===== config.mk =====
export PLATFORM = asap7
export DESIGN_NAME = fir_sink
export DESIGN_NICKNAME = d
export VERILOG_FILES = /design/src/rtl/fir_sink.sv
export SDC_FILE = /design/constraint.sdc
export NUM_CORES = 1
export LEC_CHECK = 0
export ABC_AREA = 1
export BUFFER_PORTS_ARGS = -buffer_cell BUFx2_ASAP7_75t_R
export CAP_MARGIN = 10
export CORE_ASPECT_RATIO = 1.75
export CORE_MARGIN = 0.5
export CORE_UTILIZATION = 48
export CORNER = TC
export DETAILED_ROUTE_END_ITERATION = 6
export PLACE_DENSITY = 0.69
export SETUP_SLACK_MARGIN = 2.0
export SLEW_MARGIN = 25
export SYNTH_ARGS = -nofsm -noshare
export SYNTH_HDL_FRONTEND = slang
export SYNTH_SLANG_ARGS = --single-unit

===== constraint.sdc =====
# times in ps, capacitances in fF
create_clock -name clock -period 520 [get_ports clock]
set_input_delay 52 -clock clock [delete_from_list [all_inputs] [get_ports clock]]
set_output_delay 52 -clock clock [all_outputs]
set_load 10 [all_outputs]

===== src/rtl/fir_sink.sv =====
// fir_sink: requantises the 19-bit filter result to 8 bits with round-half-up
// and saturation, then buffers the samples in a small FIFO for a downstream
// consumer. The filter side cannot be stalled, so when the FIFO is full the
// incoming sample is dropped and a sticky overflow flag records the loss.
// A simultaneous pop makes room on the same edge, so a full FIFO that is being
// drained never drops samples.

module fir_sink #(
  parameter int unsigned SHIFT = 3,  // right shift before requantisation, 1..11
  parameter int unsigned DEPTH = 8   // FIFO depth, power of two, 2..16
) (
  input  logic        clock,
  input  logic        reset,         // asynchronous, active low
  input  logic        valid_in,
  input  logic [18:0] y,
  output logic [7:0]  out_data,
  output logic        out_valid,
  input  logic        out_ready,
  input  logic        clear_ovf,
  output logic [4:0]  level,
  output logic [15:0] count,
  output logic        overflow
);

  // Pointer width; DEPTH is a power of two so the pointers wrap naturally.
  localparam int unsigned PW = $clog2(DEPTH);
  localparam logic [4:0] DEPTH_L = 5'(DEPTH);

  // Rounding constant: half of one output LSB, expressed at 20-bit width.
  localparam logic [19:0] ROUND_C = 20'(20'd1 << (SHIFT - 1));

  // Requantise one filter result: add the rounding constant at 20 bits so the
  // carry out of bit 18 is kept, shift, then clamp to the 8-bit range.
  function automatic logic [7:0] requant(input logic [18:0] val);
    logic [19:0] wide;
    logic [19:0] shifted;
    wide    = {1'b0, val} + ROUND_C;
    shifted = wide >> SHIFT;
    if (shifted > 20'd255) begin
      requant = 8'hFF;
    end else begin
      requant = shifted[7:0];
    end
  endfunction

  // Sample storage; contents need no reset because level gates visibility.
  logic [7:0]    mem_q [DEPTH];

  logic [PW-1:0] wr_ptr_q;
  logic [PW-1:0] wr_ptr_d;
  logic [PW-1:0] rd_ptr_q;
  logic [PW-1:0] rd_ptr_d;
  logic [4:0]    level_q;
  logic [4:0]    level_d;
  logic [15:0]   count_q;
  logic [15:0]   count_d;
  logic          ovf_q;
  logic          ovf_d;

  logic          pop_s;
  logic          push_s;
  logic          drop_s;
  logic          not_empty_s;
  logic          full_s;
  logic [7:0]    wdata_s;

  // Handshake decode: a pop frees a slot on the same edge, so a full FIFO
  // still accepts a push when it is also being read.
  always_comb begin
    not_empty_s = (level_q != 5'd0);
    full_s      = (level_q == DEPTH_L);
    pop_s       = not_empty_s && out_ready;
    push_s      = valid_in && (!full_s || pop_s);
    drop_s      = valid_in && !push_s;
    wdata_s     = requant(y);
  end

  // Next-state logic for pointers, occupancy, push counter and overflow flag.
  always_comb begin
    wr_ptr_d = wr_ptr_q;
    rd_ptr_d = rd_ptr_q;
    level_d  = level_q;
    count_d  = count_q;
    ovf_d    = ovf_q;

    if (push_s) begin
      wr_ptr_d = wr_ptr_q + PW'(1);
      count_d  = count_q + 16'd1;
    end else begin
      wr_ptr_d = wr_ptr_q;
      count_d  = count_q;
    end

    if (pop_s) begin
      rd_ptr_d = rd_ptr_q + PW'(1);
    end else begin
      rd_ptr_d = rd_ptr_q;
    end

    case ({push_s, pop_s})
      2'b10:   level_d = level_q + 5'd1;
      2'b01:   level_d = level_q - 5'd1;
      default: level_d = level_q;
    endcase

    // A drop on the same edge as a clear request must leave the flag set.
    if (drop_s) begin
      ovf_d = 1'b1;
    end else if (clear_ovf) begin
      ovf_d = 1'b0;
    end else begin
      ovf_d = ovf_q;
    end
  end

  // Control state register; reset empties the FIFO immediately.
  always_ff @(posedge clock or negedge reset) begin
    if (!reset) begin
      wr_ptr_q <= '0;
      rd_ptr_q <= '0;
      level_q  <= 5'd0;
      count_q  <= 16'd0;
      ovf_q    <= 1'b0;
    end else begin
      wr_ptr_q <= wr_ptr_d;
      rd_ptr_q <= rd_ptr_d;
      level_q  <= level_d;
      count_q  <= count_d;
      ovf_q    <= ovf_d;
    end
  end

  // Storage write port: the requantised sample lands at the write pointer.
  always_ff @(posedge clock) begin
    if (push_s) begin
      mem_q[wr_ptr_q] <= wdata_s;
    end
  end

  // Output view: the head entry is read straight from storage flops, so there
  // is no combinational path from y; forced to zero while the FIFO is empty,
  // which also covers the reset state.
  always_comb begin
    out_valid = not_empty_s;
    if (not_empty_s) begin
      out_data = mem_q[rd_ptr_q];
    end else begin
      out_data = 8'd0;
    end
    level    = level_q;
    count    = count_q;
    overflow = ovf_q;
  end

endmodule


==> impl_metrics.json, run 1 <==
{
  "dpl-instance-area_um2": 80.8,
  "first_pass_iters": 4,
  "drtIter0Drc": 53,
  "vias": 4693,
  "rsz0062_at_grt": "no",
  "diodes": 0,
  "io_buffers": 52,
  "final-hold-violation-count": 0,
  "crit_required_ps": 468,
  "r2r_setup_slack_ps": 132,
  "max_slew_margin_pct": 61.2,
  "critical_path.most_common_cell": "OA21x2",
  "gp_congestion": 0.537,
  "cp-start-kind": "register",
  "worstMarginPinSlew_ps": 124,
  "grt_overflow_total": 0,
  "cts-root-buf": "BUFx4",
  "netSwitchingFraction_pct": 47.5,
  "fp.dieH_um": 17.3,
  "path_clk_slew_ps": 29,
  "clock_path_buffers": 2,
  "max_freq_mhz": 2240,
  "hp-start": "clear_ovf",
  "pwr-share-comb_pct": 55.6,
  "synth_ff_type": "DFFHQNx1",
  "power_switching_mw": 0.410,
  "cts_setup_buffers": 0,
  "final_common_cell": "AND2x2",
  "start_util_pct": 48.7,
  "slowest_stage": "DFFASRHQNx1",
  "final_util_pct": 55.1,
  "wl_um": 1350,
  "maxCapViolCount": 0,
  "yosysSeqAreaShare_pct": 40.0,
  "startpoint": "rd_ptr_q[1]",
  "drc": 0,
  "wire_per_inst_um": 1.84,
  "synth-seq-cells": 92,
  "grt_max_degree": 29,
  "fin_crit_sh_pct": 85.7,
  "worst_r2r_path_depth": 10,
  "grt_pass1_wl_um": 2200,
  "pre_cts_ws_ps": 137,
  "numClockSinks": 92,
  "synth_cell_types": 28,
  "status": "finished, final reports clean",
  "p_int_mw": 0.452,
  "worstPathCellList": "INVx1 -> BUFx3 -> NAND2x1 -> OA21x2 -> OA21x2 -> AOI221x1 -> BUFx2",
  "ys_warn_count": 1,
  "fin_crit_ps": 446,
  "setup_viol": 0,
  "reg2reg_from": "level[0]",
  "fin_nets": 634,
  "layout_common_cells": "AND2x2 (75), AOI21x1 (70), DFFHQNx1 (64)",
  "synthesis.area_um2": 73.2,
  "worst_slack_ps": 74.2,
  "clk_latency_ps": 67,
  "skew_ps": 5.17,
  "leakagePower_nw": 65.4,
  "timing.setup.tns_ps": 0,
  "critPathArrivalTime_ps": 394,
  "num_rows": 60,
  "cts_hold_buf": 0,
  "synth_cells": 530,
  "cts_tree": "built",
  "dieArea_um2": 179,
  "r2r-end": "level[4]",
  "fp.dieW_um": 10.3,
  "cp_max_fo": 19,
  "vias_per_cell": 6.39,
  "clkPwrFrac_pct": 13.6,
  "area_growth_pct": 13.2,
  "hold_path_class": "input port to register",
  "power_density_mw_per_mm2": 10400,
  "dpl.hpwl_um": 1050,
  "endpoint_kind": "primary output",
  "pwr-share-seq_pct": 30.8,
  "setup.worst_path.class": "register to primary output",
  "peakVddDrop_mv": 4.27,
  "h-tree-depth": 3,
  "ant_nets": 0,
  "finalPower_mw": 0.862,
  "globalRouteTotalUtil_pct": 9.61,
  "async_reset_ff_share_pct": 30.4,
  "drv_slew": 0,
  "coreArea_um2": 150,
  "io_pins": 55,
  "syn_avg_cell_area_um2": 0.138,
  "final_layout_size_suffix_gt1_share_pct": 36.6,
  "final_area_um2": 82.9,
  "critical_path.max_stage_delay_ps": 78,
  "numCtsBuffers": 9,
  "cts_resized": 0,
  "first_global_vias": 4687,
  "crit_path_end": "out_data[2]"
}
==> cell type report <==
class | count | area (µm²)
Fill cell | 793 | 67.6
Multi-Input combinational cell | 373 | 40.5
Sequential cell | 92 | 29.3
Timing Repair Buffer | 56 | 4.13
Tap cell | 120 | 3.50
Inverter | 49 | 2.30
Tie cell | 28 | 1.22
Clock buffer | 10 | 1.04
Clock inverter | 6 | 0.962
==> kinds of logic after synthesis <==
family                   synth area share [%]
adder cells (fa/ha/maj)                 0.279
AO/OA/AOI/OAI                            22.7
buffers and inverters                    4.68
XOR/XNOR                                 7.45
AND/OR/NAND/NOR                          24.8
flip-flops                               40.0
other                                  0.0597
==> cell usage after synthesis, types with 13 or more instances <==
cell / instances / share of area, %
AO21x1: 36 / 4.3
OA21x2: 26 / 3.6
INVx1: 39 / 2.3
NOR2x1: 34 / 4.1
NAND2x1: 37 / 4.4
AND2x2: 75 / 9.0
AOI21x1: 70 / 11
DFFHQNx1: 64 / 25
BUFx2: 13 / 1.3
DFFASRHQNx1: 28 / 14
XOR2x2: 27 / 5.9
==> per-stage QoR <==
step           hold slack (ps)  cells
3_3_place_gp              58.1    717
2_1_floorplan             30.8    557
4_1_cts                   1.04    733
3_5_place_dp              58.9    717
5_1_grt                   1.78    734
6_report                  4.79    734
==> worst max-delay path: cells and delay by family (launching register included) <==
family | cells | cell delay, ps
DFF | 1 | 78
AOI/OAI and AO/OA | 3 | 84
buffers and inverters | 3 | 90
and+or+nand+nor | 1 | 68
==> worst min-delay path by stage <==
stage / slack (ps) / to / depth (start not counted)
final: 5 / overflow / 3
after global routing: 2 / overflow / 3
after CTS: 1 / count[6] / 1
after detailed placement: 59 / count[6] / 1
after global placement: 58 / count[6] / 1
after floorplan: 31 / count[0] / 0
==> registers in the layout, summed over array words and instances, names as in the netlist <==
signal and flops:
mem_q 64, count 16, level 5, rd_ptr_q 3
wr_ptr_q 3, overflow 1
==> power by group through the flow <==
stage          Combinational (mW)  Sequential, mW  Clock [mW]
3_3_place_gp                0.477           0.274           0
6_report                    0.479           0.266       0.117
3_5_place_dp                0.479           0.274           0
4_1_cts                     0.481           0.266       0.119
5_1_grt                     0.496           0.268       0.125
2_1_floorplan               0.401           0.270           0
==> metal layers <==
| metal | routed length, µm | share of wire, % | global-route usage, % |
|---|---|---|---|
| M2 | 437 | 32 | 18.0 |
| M3 | 817 | 61 | 23.5 |
| M4 | 64 | 4.7 | 1.91 |
| M5 | 28 | 2.1 | 2.46 |
| M6 | 0 | 0 | 0 |
| M7 | 0 | 0 | 0 |
No activity file was read; power rests on OpenSTA's default activity.
==> run 2, diff against run 1 <==
CORE_MARGIN = 2   (was 0.5)
CORE_UTILIZATION = 57   (was 48)
PLACE_DENSITY = 0.79   (was 0.69)
==> run 2 against run 1 <==
Against the previous run:
- critical path depth is 1 lower
- first-iteration DRC count is 47% higher
- combinational power is 2% lower
- clock skew is 0.25 ps higher
- flip-flop and latch count stayed put
- core utilization is 11 points higher
- wire length is 4.2% higher
- design area is 1.3% lower
- via count is 2.6% lower
==> impl_metrics.json, run 2 (same netlist as run 1, synthesis figures left out) <==
{
  "status": "finished, final reports clean",
  "skew_ps": 5.42,
  "power_switching_mw": 0.398,
  "layout_common_cells": "AND2x2 (75), AOI21x1 (70), DFFHQNx1 (64)",
  "r2r_setup_slack_ps": 130,
  "r2r-end": "level[4]",
  "rsz0062_at_grt": "no",
  "cp_max_fo": 19,
  "drc": 0,
  "critPathArrivalTime_ps": 437,
  "reg2reg_from": "level[0]",
  "clk_latency_ps": 65,
  "p_int_mw": 0.459,
  "final-hold-violation-count": 0,
  "finalPower_mw": 0.857,
  "m2_length_um": 441,
  "grt_overflow_total": 0,
  "cts_tree": "built",
  "setup.worst_path.class": "register to primary output",
  "fp.dieH_um": 19.0,
  "worstPathCellList": "INVx1 -> NAND2x1 -> OA21x2 -> OA21x2 -> AOI221x1 -> BUFx2",
  "final_layout_size_suffix_gt1_share_pct": 36.1,
  "coreArea_um2": 124,
  "grt_max_degree": 29,
  "max_slew_margin_pct": 52.3,
  "peakVddDrop_mv": 3.42,
  "h-tree-depth": 3,
  "numCtsBuffers": 9,
  "vias": 4571,
  "first_pass_iters": 4,
  "cts_setup_buffers": 0,
  "fillers": 671,
  "io_buffers": 52,
  "setup_viol": 0,
  "worstMarginPinSlew_ps": 153,
  "clkPwrFrac_pct": 13.4,
  "pwr-share-seq_pct": 31.8,
  "timing.setup.tns_ps": 0,
  "pre_cts_ws_ps": 107,
  "numClockSinks": 92,
  "wl_um": 1400,
  "maxCapViolCount": 0,
  "final_common_cell": "AND2x2",
  "fp.dieW_um": 12.6,
  "crit_path_end": "out_data[4]",
  "io_pins": 55,
  "netSwitchingFraction_pct": 46.5,
  "cts_resized": 0,
  "start_util_pct": 59.2,
  "slowest_stage": "NAND2x1",
  "critical_path.most_common_cell": "OA21x2",
  "pwr-share-comb_pct": 54.7,
  "fin_crit_sh_pct": 93.9,
  "endpoint_kind": "primary output",
  "power_density_mw_per_mm2": 10500,
  "cts_hold_buf": 0,
  "cp_top_family": "buffers and inverters",
  "critical_path.max_stage_delay_ps": 93,
  "largest_register_ffs": 64,
  "gp_congestion": 0.592,
  "crit_required_ps": 468,
  "area_growth_pct": 11.8,
  "hold_path_class": "input port to async pin",
  "worst_slack_ps": 31.5,
  "drtIter0Drc": 78,
  "num_rows": 54,
  "wl_m4_um": 93,
  "clock_path_buffers": 2,
  "path_buf_inv": 2,
  "worst-path-stages": 6,
  "wl_m3_um": 811,
  "diodes": 0,
  "ant_nets": 0,
  "leakagePower_nw": 65.1,
  "wire_per_inst_um": 1.96,
  "path_clk_slew_ps": 25,
  "dieArea_um2": 239,
  "max_freq_mhz": 2050,
  "startpoint": "rd_ptr_q[1]",
  "vias_per_cell": 6.37,
  "fin_nets": 631,
  "worst_r2r_path_depth": 10,
  "globalRouteTotalUtil_pct": 7.26,
  "cts-root-buf": "BUFx4",
  "fin_crit_ps": 489,
  "drv_slew": 0,
  "grt_pass1_wl_um": 2270,
  "first_global_vias": 4631,
  "largest_register": "mem_q",
  "dpl.hpwl_um": 1150,
  "cp-start-kind": "register"
}
==> run 2: cell type report <==
type	instances	area [µm²]	area share [%]
clock buffers	13	1.43	1.75
flip-flops and latches	92	29.3	35.8
repair buffers	53	3.88	4.74
well taps	108	3.15	3.85
multi-input cells	373	40.5	49.4
clock inverters	2	0.117	0.143
inverters	49	2.30	2.81
tie cells	28	1.22	1.50
==> run 2: stage by stage <==
| step | std cells | area (µm²) | hold slack, ps | utilization, % |
|---|---|---|---|---|
| CTS | 718 | 81.9 | 4.07 | 66.2 |
| finish | 718 | 81.9 | 1.89 | 66.2 |
| global placement | 703 | 80.3 | 57.9 | 65.0 |
| detailed placement | 703 | 80.3 | 59.1 | 65.0 |
| floorplan | 557 | 74.4 | 30.8 | - |
| global route | 718 | 81.9 | 0.726 | 66.2 |
==> run 2: worst min path at each step <==
stage | startpoint | endpoint | slack [ps]
CTS | reset | count[5] | 4
floorplan | reset | count[0] | 31
finish | reset | count[5] | 2
detailed placement | count[6] | count[6] | 59
global placement | count[6] | count[6] | 58
global route | reset | count[5] | 0.7
==> run 2: routing by layer <==
layer / vias up / share of wire, % / track usage, %
M6: 0 / 0 / 0
M2: 2505 / 31 / 12.6
M4: 32 / 6.6 / 2.23
M1: 1861 / - / -
M7: - / 0 / 0
M5: 0 / 4.1 / 2.58
M3: 173 / 58 / 17.4
==> run 2: power by group through the flow <==
stage | clock (mW) | sequential, mW | combinational (mW)
after detailed placement | 0 | 0.281 | 0.471
final | 0.115 | 0.273 | 0.469
after global routing | 0.121 | 0.275 | 0.487
after CTS | 0.116 | 0.273 | 0.473
after floorplan | 0 | 0.270 | 0.401
after global placement | 0 | 0.280 | 0.466
==> run 3, diff against run 2 <==
CORE_UTILIZATION = 55   (was 57)
GPL_TIMING_DRIVEN = 0   (was unset)
PLACE_DENSITY = 0.83   (was 0.79)
==> run 3 against run 2 <==
Against the previous run:
- clock skew is essentially flat
- flip-flop and latch count unchanged
- non-clock buffer count up 15
- register-to-register slack better by 2 ps
- fmax increased by 7.9%
- wire length shrank 1.7%
- final cell count grew 2.5%
- clock-buffer cell count fell by 3
==> impl_metrics.json, run 3 (same netlist as run 1, synthesis figures left out) <==
{
  "max_slew_margin_pct": 59.5,
  "drv_slew": 0,
  "grtUsagem4_pct": 1.63,
  "use_m2_pct": 12.8,
  "skew_ps": 5.38,
  "dpl.hpwl_um": 1140,
  "num_rows": 55,
  "endpoint_kind": "primary output",
  "finalPower_mw": 0.873,
  "path_clk_slew_ps": 27,
  "dpl-instance-area_um2": 81.4,
  "io_pins": 55,
  "regArea_um2": 29.3,
  "largest_register": "mem_q",
  "critPathArrivalTime_ps": 401,
  "vias": 4659,
  "first_pass_iters": 3,
  "multi_input_area_um2": 40.5,
  "fin_nets": 646,
  "grt_pass1_wl_um": 2210,
  "cts_setup_buffers": 0,
  "vias_per_cell": 6.33,
  "globalRouteTotalUtil_pct": 6.90,
  "worstMarginPinSlew_ps": 130,
  "largest_register_ffs": 64,
  "final_common_cell": "AND2x2",
  "clk_latency_ps": 67,
  "dieArea_um2": 245,
  "first_global_vias": 4510,
  "timing.setup.tns_ps": 0,
  "drtIter0Drc": 85,
  "setup.worst_path.class": "register to primary output",
  "status": "finished, final reports clean",
  "setup_viol": 0,
  "reg2reg_from": "level[0]",
  "fin_cells": 736,
  "wl_m4_um": 93,
  "wire_per_inst_um": 1.88,
  "fin_crit_ps": 453,
  "busiest_layer": "M3",
  "final_util_pct": 64.9,
  "hold_path_class": "input port to register",
  "peakVddDrop_mv": 4.33,
  "numClockSinks": 92,
  "rsz0062_at_grt": "no",
  "cp-start-kind": "register",
  "power_density_mw_per_mm2": 10500,
  "m2_length_um": 459,
  "drc": 0,
  "start_util_pct": 57.1,
  "leakagePower_nw": 66.8,
  "io_buffers": 52,
  "ant_nets": 0,
  "final-hold-violation-count": 0,
  "maxCapViolCount": 0,
  "cts-root-buf": "BUFx4",
  "h-tree-depth": 3,
  "fillers": 651,
  "diodes": 0,
  "final_layout_size_suffix_gt1_share_pct": 37.9,
  "hp-start": "clear_ovf",
  "area_growth_pct": 13.8,
  "dp_cells": 719,
  "clock_path_buffers": 2,
  "final_area_um2": 83.3,
  "grt_overflow_total": 0,
  "cp_max_fo": 10,
  "cts_tree": "built",
  "numCtsBuffers": 9,
  "fin_crit_sh_pct": 87.0,
  "grt_max_degree": 29,
  "startpoint": "rd_ptr_q[1]",
  "fp.dieH_um": 19.3,
  "coreArea_um2": 128,
  "gp_congestion": 0.589,
  "crit_required_ps": 468,
  "layout_common_cells": "AND2x2 (75), AOI21x1 (70), BUFx2 (66)",
  "fp.dieW_um": 12.7,
  "max_freq_mhz": 2210,
  "wl_um": 1380,
  "use_m3_pct": 16.7,
  "wl_m3_um": 796
}
[run 3: area by class of cell]
cell class              count  area share (%)
well taps                 110            3.85
clock inverters             6           0.910
clock buffers              10            1.31
plain buffers              15            1.35
multi-input cells         373            48.6
flip-flops and latches     92            35.1
tie cells                  28            1.47
repair buffers             53            4.64
inverters                  49            2.76
[run 3: final timing paths]
| path | slack, ps | to | cells after the start |
|---|---|---|---|
| hold reg to reg | 57 | count[6] | 1 |
| min in group asynchronous | 14 | level[2] | 2 |
| max in group asynchronous | 470 | wr_ptr_q[1] | 2 |
| hold / removal | 7 | overflow | 3 |
| setup / recovery | 67 | out_data[6] | 7 |
| setup reg to reg | 132 | level[4] | 10 |
[run 3: timing repair]
action | CTS | global route
endpoints found under the hold margin | 0 | 4
hold buffers | 0 | 1
resized for setup | 0 | 0
[run 3: critical path: stages (launching register included)]
cell and delay [ps]:
DFFASRHQNx1 80, INVx1 48, NAND2x1 51, BUFx2 45, OA21x2 29, OA21x2 23, AOI221x1 16, BUFx2 41
[run 3: metrics by stage]
stage / hold slack (ps) / setup WS [ps]
2_1_floorplan: 30.8 / 153
3_3_place_gp: 58.1 / 142
3_5_place_dp: 59.2 / 138
4_1_cts: 0.425 / 70.7
5_1_grt: 5.95 / 49.6
6_report: 6.57 / 67.4
[run 3: report_power, final]
| part | switching [mW] | leakage (nW) | total [mW] | internal, mW |
|---|---|---|---|---|
| clock network | 0.0754 | 1.97 | 0.119 | 0.0441 |
| logic | 0.311 | 46.3 | 0.488 | 0.177 |
| registers | 0.0253 | 18.5 | 0.266 | 0.241 |
| total | 0.412 | 66.8 | 0.873 | 0.461 |
[run 3: metal layers]
layer / vias up / part of all wire, %
M1: 1892 / -
M2: 2552 / 33
M3: 195 / 58
M4: 20 / 6.7
M5: 0 / 2.2
M6: 0 / 0
M7: - / 0
